[config.mk]
export PLATFORM = ihp-sg13g2
export DESIGN_NAME = otp_array_ctrl
export DESIGN_NICKNAME = d
export VERILOG_FILES = /design/src/rtl/otp_pkg.sv /design/src/rtl/otp_step_timer.sv /design/src/rtl/otp_array_ctrl.sv
export SDC_FILE = /design/constraint.sdc
export NUM_CORES = 1
export LEC_CHECK = 0
export ABC_AREA = 1
export BUFFER_PORTS_ARGS = -buffer_cell sg13g2_buf_2
export CAP_MARGIN = 25
export CORE_MARGIN = 20
export CORE_UTILIZATION = 29
export DETAILED_ROUTE_END_ITERATION = 16
export GPL_TIMING_DRIVEN = 1
export PLACE_DENSITY_LB_ADDON = 0.15
export SLEW_MARGIN = 20
export SYNTH_ARGS = -nofsm -noshare
export SYNTH_HDL_FRONTEND = slang
export SYNTH_SLANG_ARGS = --single-unit
[constraint.sdc]
create_clock -name clk -period 4.2 [get_ports clk]
set_input_delay 0.21 -clock clk [delete_from_list [all_inputs] [get_ports clk]]
set_output_delay 0.21 -clock clk [all_outputs]
set_load 0.005 [all_outputs]
[src/rtl/otp_pkg.sv]
// Shared level encodings, sequencer states and phase ordering for the antifuse OTP array controller.
package otp_pkg;

    localparam logic [1:0] PL_V_HV   = 2'b00;
    localparam logic [1:0] PL_V_MID  = 2'b01;
    localparam logic [1:0] PL_V_READ = 2'b10;
    localparam logic [1:0] PL_V_GND  = 2'b11;

    localparam logic BL_V_MID  = 1'b0;
    localparam logic BL_V_GND  = 1'b1;
    localparam logic WLN_V_MID = 1'b0;
    localparam logic WLN_V_GND = 1'b1;
    localparam logic WLP_V_HV  = 1'b0;
    localparam logic WLP_V_MID = 1'b1;

    typedef enum logic [3:0] {
        IDLE, R_PL, R_WL, R_SMP, R_WOFF, R_POFF,
        W1, W2, W3, W4, W5, W6, P1, P2, P3, P4
    } otp_state_e;

    // Both sequences are linear chains; the final phase of each returns to IDLE.
    function automatic otp_state_e next_phase(input otp_state_e s);
        otp_state_e n;
        case (s)
            R_PL:    n = R_WL;
            R_WL:    n = R_SMP;
            R_SMP:   n = R_WOFF;
            R_WOFF:  n = R_POFF;
            W1:      n = W2;
            W2:      n = W3;
            W3:      n = W4;
            W4:      n = W5;
            W5:      n = W6;
            W6:      n = P1;
            P1:      n = P2;
            P2:      n = P3;
            P3:      n = P4;
            default: n = IDLE;
        endcase
        return n;
    endfunction

endpackage

[src/rtl/otp_step_timer.sv]
// Phase hold timer: reloaded on every phase entry, flags the final cycle of the phase.
module otp_step_timer #(
    parameter int STEP_CYC = 4
) (
    input  logic clk_i,
    input  logic rst_i,
    input  logic load_i,
    output logic last_cyc_o
);

    localparam int TW = $clog2(STEP_CYC + 1);

    logic [TW-1:0] cnt_q, cnt_d;

    always_comb begin
        cnt_d = cnt_q;
        if (load_i) begin
            cnt_d = TW'(STEP_CYC);
        end else if (cnt_q != '0) begin
            cnt_d = cnt_q - TW'(1);
        end
    end

    always_ff @(posedge clk_i or posedge rst_i) begin
        if (rst_i) begin
            cnt_q <= '0;
        end else begin
            cnt_q <= cnt_d;
        end
    end

    assign last_cyc_o = (cnt_q == TW'(1));

endmodule

[src/rtl/otp_array_ctrl.sv]
// Read/program sequencer for a ROWS x COLS antifuse OTP array; every array line level is
// registered and each phase only touches the lines it names.
module otp_array_ctrl
    import otp_pkg::*;
#(
    parameter int ROWS     = 4,
    parameter int COLS     = 4,
    parameter int STEP_CYC = 4
) (
    input  logic                  clk,
    input  logic                  reset,
    input  logic                  req_valid,
    output logic                  req_ready,
    input  logic                  req_write,
    input  logic [$clog2(ROWS):0] req_row,
    input  logic [$clog2(COLS):0] req_col,
    input  logic [COLS-1:0]       sense,
    output logic [2*COLS-1:0]     PL,
    output logic [COLS-1:0]       BL,
    output logic [ROWS-1:0]       WLN,
    output logic [ROWS-1:0]       WLP,
    output logic                  done,
    output logic                  rd_data,
    output logic                  err
);

    // Address ports carry one spare bit so an out-of-range request is expressible and rejected.
    localparam int RI = $clog2(ROWS);
    localparam int CI = $clog2(COLS);
    localparam int RW = RI + 1;
    localparam int CW = CI + 1;

    otp_state_e        state_q, state_d;
    logic [RI-1:0]     row_q, row_d;
    logic [CI-1:0]     col_q, col_d;
    logic [2*COLS-1:0] pl_q, pl_d;
    logic [COLS-1:0]   bl_q, bl_d;
    logic [ROWS-1:0]   wln_q, wln_d;
    logic [ROWS-1:0]   wlp_q, wlp_d;
    logic              done_q, done_d;
    logic              err_q, err_d;
    logic              rd_q, rd_d;

    logic              load;
    logic              last_cyc;
    logic              addr_ok;
    logic [RI-1:0]     tr;
    logic [CI-1:0]     tc;
    logic [ROWS-1:0]   row_hot;
    logic [COLS-1:0]   col_hot;
    logic [2*COLS-1:0] col_mask2;

    otp_step_timer #(
        .STEP_CYC (STEP_CYC)
    ) u_timer (
        .clk_i      (clk),
        .rst_i      (reset),
        .load_i     (load),
        .last_cyc_o (last_cyc)
    );

    assign addr_ok = (req_row < RW'(ROWS)) && (req_col < CW'(COLS));

    // The first phase is applied on the accept edge, before the address has been latched.
    assign tr      = (state_q == IDLE) ? req_row[RI-1:0] : row_q;
    assign tc      = (state_q == IDLE) ? req_col[CI-1:0] : col_q;
    assign row_hot = ROWS'(1) << tr;
    assign col_hot = COLS'(1) << tc;

    for (genvar g = 0; g < COLS; g++) begin : g_colmask
        assign col_mask2[2*g +: 2] = {2{col_hot[g]}};
    end

    always_comb begin
        state_d = state_q;
        row_d   = row_q;
        col_d   = col_q;
        pl_d    = pl_q;
        bl_d    = bl_q;
        wln_d   = wln_q;
        wlp_d   = wlp_q;
        done_d  = 1'b0;
        err_d   = 1'b0;
        rd_d    = rd_q;
        load    = 1'b0;

        case (state_q)
            IDLE: begin
                if (req_valid) begin
                    if (!addr_ok) begin
                        err_d = 1'b1;
                    end else begin
                        row_d   = req_row[RI-1:0];
                        col_d   = req_col[CI-1:0];
                        state_d = req_write ? W1 : R_PL;
                        load    = 1'b1;
                    end
                end
            end
            R_PL, R_WL, R_SMP, R_WOFF, R_POFF,
            W1, W2, W3, W4, W5, W6, P1, P2, P3, P4: begin
                if (last_cyc) begin
                    state_d = next_phase(state_q);
                    if (state_d == IDLE) begin
                        done_d = 1'b1;
                    end else begin
                        load = 1'b1;
                    end
                end
            end
            default: begin
                state_d = IDLE;
                pl_d    = '1;
                bl_d    = '1;
                wln_d   = '1;
                wlp_d   = '1;
            end
        endcase

        if (state_q == R_SMP && last_cyc) begin
            rd_d = sense[col_q];
        end

        // Entry actions of the phase being entered; lines not named keep their level.
        if (load) begin
            case (state_d)
                R_PL:         pl_d  = (pl_d & ~col_mask2) | ({COLS{PL_V_READ}} & col_mask2);
                R_WL, W6:     wln_d = (wln_d & ~row_hot) | ({ROWS{WLN_V_MID}} & row_hot);
                R_WOFF, W3, P1: wln_d = {ROWS{WLN_V_GND}};
                R_POFF:       pl_d  = {COLS{PL_V_GND}};
                W1:           wln_d = {ROWS{WLN_V_MID}};
                W2: begin
                    bl_d = (bl_d & col_hot) | ({COLS{BL_V_MID}} & ~col_hot);
                    pl_d = (pl_d & col_mask2) | ({COLS{PL_V_MID}} & ~col_mask2);
                end
                W4:           pl_d  = (pl_d & ~col_mask2) | ({COLS{PL_V_HV}} & col_mask2);
                W5:           wlp_d = (wlp_d & ~row_hot) | ({ROWS{WLP_V_HV}} & row_hot);
                P2:           wlp_d = {ROWS{WLP_V_MID}};
                P3: begin
                    pl_d = (pl_d & ~col_mask2) | ({COLS{PL_V_GND}} & col_mask2);
                    bl_d = (bl_d & ~col_hot) | ({COLS{BL_V_GND}} & col_hot);
                end
                P4: begin
                    pl_d = {COLS{PL_V_GND}};
                    bl_d = {COLS{BL_V_GND}};
                end
                default: ;
            endcase
        end
    end

    always_ff @(posedge clk or posedge reset) begin
        if (reset) begin
            state_q <= IDLE;
            row_q   <= '0;
            col_q   <= '0;
            pl_q    <= '1;
            bl_q    <= '1;
            wln_q   <= '1;
            wlp_q   <= '1;
            done_q  <= 1'b0;
            err_q   <= 1'b0;
            rd_q    <= 1'b0;
        end else begin
            state_q <= state_d;
            row_q   <= row_d;
            col_q   <= col_d;
            pl_q    <= pl_d;
            bl_q    <= bl_d;
            wln_q   <= wln_d;
            wlp_q   <= wlp_d;
            done_q  <= done_d;
            err_q   <= err_d;
            rd_q    <= rd_d;
        end
    end

    assign req_ready = (state_q == IDLE);
    assign PL        = pl_q;
    assign BL        = bl_q;
    assign WLN       = wln_q;
    assign WLP       = wlp_q;
    assign done      = done_q;
    assign err       = err_q;
    assign rd_data   = rd_q;

endmodule

==> run_results.csv, run 1 <==
group,metric,value,unit
synth,synth_common_cells,"74 x nand2_1, 48 x inv_1, 34 x dfrbpq_1",
route,antenna_left,0,
grt,grt_use_total,4.63,%
timing,worst_pin_slew,0.260,ns
grt,busiest_layer,"Metal2",
finish,drive_gt1_share,20.8,%
setup_path,path_buf_inv,3,
synth,syn_avg_cell_area,12.8,sq um
worst_hold_path,holdPathEnd,"err",
grt,overflow,0,
grt,grt_max_degree,9,
setup_path,timing.rr.end,"PL[4]",
synth,ys_ff_latch,34,
synth,synth_most_common_cell,"nand2_1",
power,power_density,354,mW/mm^2
synth,synthCells,298,
power,clkPwrFrac,10.9,%
setup_path,cp_cell_sequence,"inv_1 > nand3_1 > nor2_1 > nand2_1 > a21oi_2 > nand2_2 > inv_2 > buf_1 > nor2_2 > nand2_2 > nand3_1 > a21oi_1",
power,p_int,961,uW
synth,yosys_warnings,1,
floorplan,taps,0,
setup_path,max_stage_delay,0.26,ns
floorplan,die_y,154,um
floorplan,die_area,0.0239,sq mm
floorplan,initial_core_util,30.4,%
grt,use_metal4,0,%
clock_network,cts-htree-levels,3,
grt,grt_pass1_wl,12200,um
route,vias_per_cell,5.53,
finish,nets,366,
clock_network,clock_latency,0.23,ns
clock_network,ctsRootBufferMaster,"buf_4",
timing,drv_fanout,0,
clock_network,cts_setup_buffers,0,
route,wl_metal4,103,um
timing,setup_violations,0,
setup_path,crit_required,4.30,ns
floorplan,num_io_pins,38,
setup_path,critical-path-slowest-cell,"nand3_1",
route,drtIter0Drc,83,
route,drt-pass1-iter-count,4,
setup_path,critPathLaunchType,"flop",
power,vdd_drop_max,3.51,mV
setup_path,crit_family,"simple AND/OR/NAND/NOR gates",
clock_network,cts_resized,0,
power,p_switching,571,uW
floorplan,std_cell_rows,29,
setup_path,crit_start,"state_q[1]",
clock_network,hold_buffers,0,
finish,antenna_cells,0,
synth,syn-cell-area,0.00380,sq mm
setup_path,r2r-start,"state_q[1]",
setup_path,end_kind,"flop",
setup_path,cp_data_arrival_time,2.01,ns
timing,finalHoldViolCount,0,
route,num_vias,1967,
grt,grt_util_metal2,11.4,%
worst_hold_path,hold_class,"input port to flop",
finish,area_growth,13.7,%
setup_path,cp_max_fo,8,
route,wl_per_cell,21.4,um
placement,dp_hpwl,6090,um
run,cap_viol_max_count,0,
synth,synth_cell_types,26,
floorplan,die_x,154,um
synth,post-synth-top-area-cell,"dfrbpq_1",
route,metal3_length,3480,um
power,static-leakage-power,522,nW
status,status,"finished clean",
floorplan,core,0.0125,sq mm
clock_network,cts_num_sinks,34,
grt,grtUsagemetal3,7.58,%
worst_hold_path,min_from,"req_valid",
synth,synth_top_cell_area_share,43.8,%
timing,min_period_over_period,45.4,%
timing,report.final.slew_viol_count,0,
synth,synth_nets,312,
synth,synth_area_leaders,"dfrbpq_1 44%, nand2_1 14%, a21oi_1 7.4%",
timing,period_minus_slack,1.91,ns
placement,gp_congestion,0.479,
timing,fmax,0.524,GHz
route,wl_metal2,4020,um
finish,fill_cells,867,
timing,slew_headroom,89.6,%
power,netSwitchingFraction,37.2,%
synth,synth_ff_type,"dfrbpq_1",
timing,fin_setup_tns,0,ns
worst_hold_path,hold_depth,3,
route,post-route-drc-count,0,
grt,first_global_vias,2012,
power,power_frac_comb,44.7,%
setup_path,crit_type,"flop to flop",
setup_path,rrSetupSlack,2.29,ns
clock_network,cts-buffers-inserted,9,
timing,rsz0062_at_grt,"false",
clock_network,cts_tree,"done",
grt,antenna_found_initial,0,
synth,synth-seq-area-share,43.8,%
route,totalWireLength,7610,um
power,pwr-share-seq,44.4,%
clock_network,clk_path_buf_depth,2,
placement,port_buffers,37,
setup_path,ff2ff_path_depth,12,
clock_network,clkTransAtPathRegs,0.04,ns
finish,finalCoreUtilization,34.5,%
timing,skew,0.00392,ns
power by group through the flow:
stage | combinational (mW) | sequential, mW | clock, mW
after floorplan | 0.495 | 0.675 | 0
after global placement | 0.700 | 0.686 | 0
after detailed placement | 0.696 | 0.686 | 0
after CTS | 0.699 | 0.681 | 0.175
after global routing | 0.789 | 0.691 | 0.189
final | 0.686 | 0.680 | 0.167
flip-flops by register name (all words and copies together) (netlist names):
name and flops:
row_q 2, done 1, state_q 4, err 1, rd_data 1, PL 8, WLN 4, col_q 2
BL 4, WLP 4, u_timer.cnt_q 3
how the worst max path moves through the flow:
stage,endpoint,slack (ns),cells past startpoint
after detailed placement,PL[4],2.30,12
after global placement,PL[4],2.32,12
after CTS,PL[4],2.28,12
after global routing,PL[3],2.07,12
final,PL[4],2.29,12
after floorplan,PL[4],2.84,12
layout make-up:
cell class | count | area [sq um] | share of cell area (%)
timing repair buffer | 46 | 401 | 9.27
inverter | 54 | 308 | 7.13
sequential | 34 | 1670 | 38.5
clock inverter | 6 | 32.7 | 0.755
multi-input combinational | 207 | 1790 | 41.3
clock buffer | 9 | 131 | 3.02
cells by family after synthesis:
logic type,Yosys count,synth area share [%]
flops,34,43.8
buf+inv,57,9.21
mux,1,0.477
simple gates,150,32.1
compound gates,55,14.0
xor+xnor,1,0.382
layer usage:
| metal | vias up | share of wire (%) |
|---|---|---|
| Metal5 | - | 0 |
| Metal4 | 0 | 1.4 |
| Metal3 | 20 | 46 |
| Metal2 | 870 | 53 |
| Metal1 | 1077 | - |
through the flow:
stage / cells / power [mW] / instance area (sq um) / hold WS (ns) / worst slack [ns]
after floorplan: 298 / 1.17 / 3800 / 0.261 / 2.84
after global placement: 341 / 1.39 / 4160 / 0.278 / 2.32
after detailed placement: 341 / 1.38 / 4160 / 0.276 / 2.30
after CTS: 356 / 1.55 / 4320 / 0.122 / 2.28
after global routing: 356 / 1.67 / 4320 / 0.114 / 2.07
final: 356 / 1.53 / 4320 / 0.136 / 2.29
worst reg2reg max path, stage by stage, from the launching register on:
cell	delay [ns]
dfrbpq_1	0.21
inv_1	0.10
nand3_1	0.26
nor2_1	0.22
nand2_1	0.20
a21oi_2	0.13
nand2_2	0.13
inv_2	0.06
buf_1	0.16
nor2_2	0.08
nand2_2	0.07
nand3_1	0.09
a21oi_1	0.09
layout by cell type (no fill, tap or decap), types with 2 or more instances in the layout:
master | netlist | routed
nand2_1 | 74 | 74
buf_4 | 0 | 9
nand3_1 | 17 | 17
a21oi_2 | 4 | 4
inv_2 | 5 | 5
nand2_2 | 7 | 7
o21ai_1 | 15 | 15
buf_1 | 0 | 9
inv_1 | 48 | 54
a21oi_1 | 31 | 31
buf_2 | 2 | 37
nand2b_1 | 2 | 2
a22oi_1 | 4 | 4
nor3_1 | 6 | 6
dfrbpq_1 | 34 | 34
nor2_1 | 29 | 29
nor2_2 | 9 | 9
Note: power is estimated with default switching activity, not from simulation.
==> run 2, diff against run 1 <==
==> constraint.sdc (replaced) <==
create_clock -name clk -period 1.7 [get_ports clk]
set_input_delay 0.085 -clock clk [delete_from_list [all_inputs] [get_ports clk]]
set_output_delay 0.085 -clock clk [all_outputs]
set_load 0.005 [all_outputs]
==> run_results.csv, run 2 (same netlist as run 1, synthesis figures left out) <==
group,metric,value,unit
finish,final_cell_mix,"73 x nand2_1, 52 x inv_1, 40 x buf_2, 32 x dfrbpq_1, 31 x a21oi_1",
setup_path,crit_required,1.80,ns
floorplan,std_cell_rows,29,
floorplan,die_y,154,um
route,wl_per_cell,20.5,um
power,p_switching,1.44,mW
setup_path,cp_data_arrival_time,1.66,ns
placement,dp_hpwl,6090,um
route,num_vias,1971,
floorplan,initial_core_util,30.4,%
clock_network,cts-buffers-inserted,9,
finish,design_area,0.00448,sq mm
timing,finalHoldViolCount,0,
worst_hold_path,hold_depth,3,
worst_hold_path,holdPathEnd,"col_q[1]",
placement,gp_congestion,0.479,
timing,fin_setup_tns,0,ns
power,power_frac_comb,45.7,%
route,totalWireLength,7640,um
setup_path,cp_max_fo,6,
setup_path,crit_type,"flop to flop",
timing,worst_pin_slew,0.261,ns
route,vias_per_cell,5.28,
timing,fmax,0.645,GHz
power,p_int,2.43,mW
power,vdd_drop_max,13.9,mV
route,antenna_left,0,
placement,port_buffers,37,
power,netSwitchingFraction,37.2,%
clock_network,cts_num_sinks,34,
clock_network,clk_path_buf_depth,2,
worst_hold_path,min_from,"req_col[1]",
timing,period_minus_slack,1.55,ns
grt,grt_pass1_wl,12200,um
finish,layout.cells.non_filler,373,
timing,layout_setup_ws,0.149,ns
finish,drive_gt1_share,22.5,%
run,cap_viol_max_count,0,
finish,antenna_cells,0,
floorplan,num_io_pins,38,
placement,post_dp_cell_area,0.00423,sq mm
route,post-route-drc-count,0,
power,clkPwrFrac,11.0,%
grt,first_global_vias,2055,
clock_network,clkTransAtPathRegs,0.04,ns
grt,overflow,0,
floorplan,die_area,0.0239,sq mm
floorplan,taps,0,
status,status,"finished clean",
finish,area_growth,17.9,%
timing,report.final.slew_viol_count,0,
route,drtIter0Drc,74,
floorplan,die_x,154,um
setup_path,ff2ff_path_depth,13,
route,drt-pass1-iter-count,4,
setup_path,timing.rr.end,"PL[4]",
placement,post-place-cells,351,
grt,antenna_found_initial,0,
clock_network,clock_latency,0.24,ns
power,static-leakage-power,510,nW
timing,min_period_over_period,91.2,%
power,pwr-share-seq,43.3,%
clock_network,ctsRootBufferMaster,"buf_4",
setup_path,rrSetupSlack,0.15,ns
setup_path,critPathLaunchType,"flop",
worst_hold_path,hold_class,"input port to flop",
setup_path,end_kind,"flop",
placement,place_ws,0.0350,ns
power,power_density,865,mW/mm^2
clock_network,cts-htree-levels,3,
timing,setup_violations,0,
clock_network,cts_tree,"done",
timing,skew,0.00840,ns
grt,grt_use_total,4.61,%
grt,grt_max_degree,9,
setup_path,r2r-start,"state_q[3]",
timing,drv_fanout,0,
timing,slew_headroom,89.6,%
floorplan,core,0.0125,sq mm
finish,nets,383,
finish,layout.cells.most_common,"nand2_1",
finish,largest_register_ffs,8,
[run 2: cell types whose count changed in the layout (fill, tap and decap cells not counted), moves of 2 or more]
cell and change:
inv_2 +2, dfrbpq_2 +2, buf_1 +13, inv_1 -2
dfrbpq_1 -2, buf_2 +3
[run 2: final cells by class]
class	count	area (sq um)
sequential	34	1670
timing repair buffer	63	539
clock inverter	6	32.7
inverter	54	312
fill	871	8040
multi-input combinational	207	1800
clock buffer	9	131
[run 2: worst max-delay path, stage by stage, from the launching register on]
cell and delay, ns:
dfrbpq_1 0.22, nor2_2 0.08, nand3_1 0.13, buf_1 0.12, nor2_1 0.10, nand2_2 0.11
a21oi_2 0.10, nand2_2 0.07, buf_1 0.12, inv_2 0.08, nor2_2 0.06, nand2_2 0.07
nand3_1 0.09, a21oi_1 0.08
[run 2: per-stage QoR]
step	total power, mW	hold slack [ns]	utilization (%)
CTS	3.87	0.0119	35.3
detailed placement	3.44	0.244	33.8
global route	4.21	0.0171	35.8
floorplan	2.89	0.173	-
finish	3.88	0.0221	35.8
global placement	3.44	0.243	33.8
[run 2: worst max path at each step]
stage / start / endpoint / slack, ns / cells past startpoint
final: state_q[3] / PL[4] / 0.15 / 13
after global routing: u_timer.cnt_q[0] / PL[3] / -0.007 / 13
after CTS: state_q[1] / PL[0] / 0.001 / 12
after detailed placement: state_q[1] / PL[0] / 0.03 / 12
after global placement: state_q[1] / PL[0] / 0.05 / 12
after floorplan: u_timer.cnt_q[0] / PL[4] / 0.34 / 12
[run 2: layer usage]
metal | global-route usage [%] | up-vias | wire length, um
Metal5 | 0 | - | 0
Metal4 | 0 | 0 | 73
Metal3 | 7.59 | 12 | 3420
Metal2 | 11.3 | 845 | 4140
Metal1 | - | 1114 | -
[run 2: power groups by stage]
stage / clock [mW] / sequential, mW / combinational (mW)
floorplan: 0 / 1.67 / 1.22
global placement: 0 / 1.69 / 1.76
detailed placement: 0 / 1.69 / 1.75
CTS: 0.439 / 1.68 / 1.76
global route: 0.477 / 1.71 / 2.03
finish: 0.428 / 1.68 / 1.77
[run 2: what timing repair did]
action	CTS	global route
hold buffers	1	0
setup buffers	0	6
endpoints found under the hold margin	1	0
setup endpoints to repair	0	11
gates resized for setup	0	9
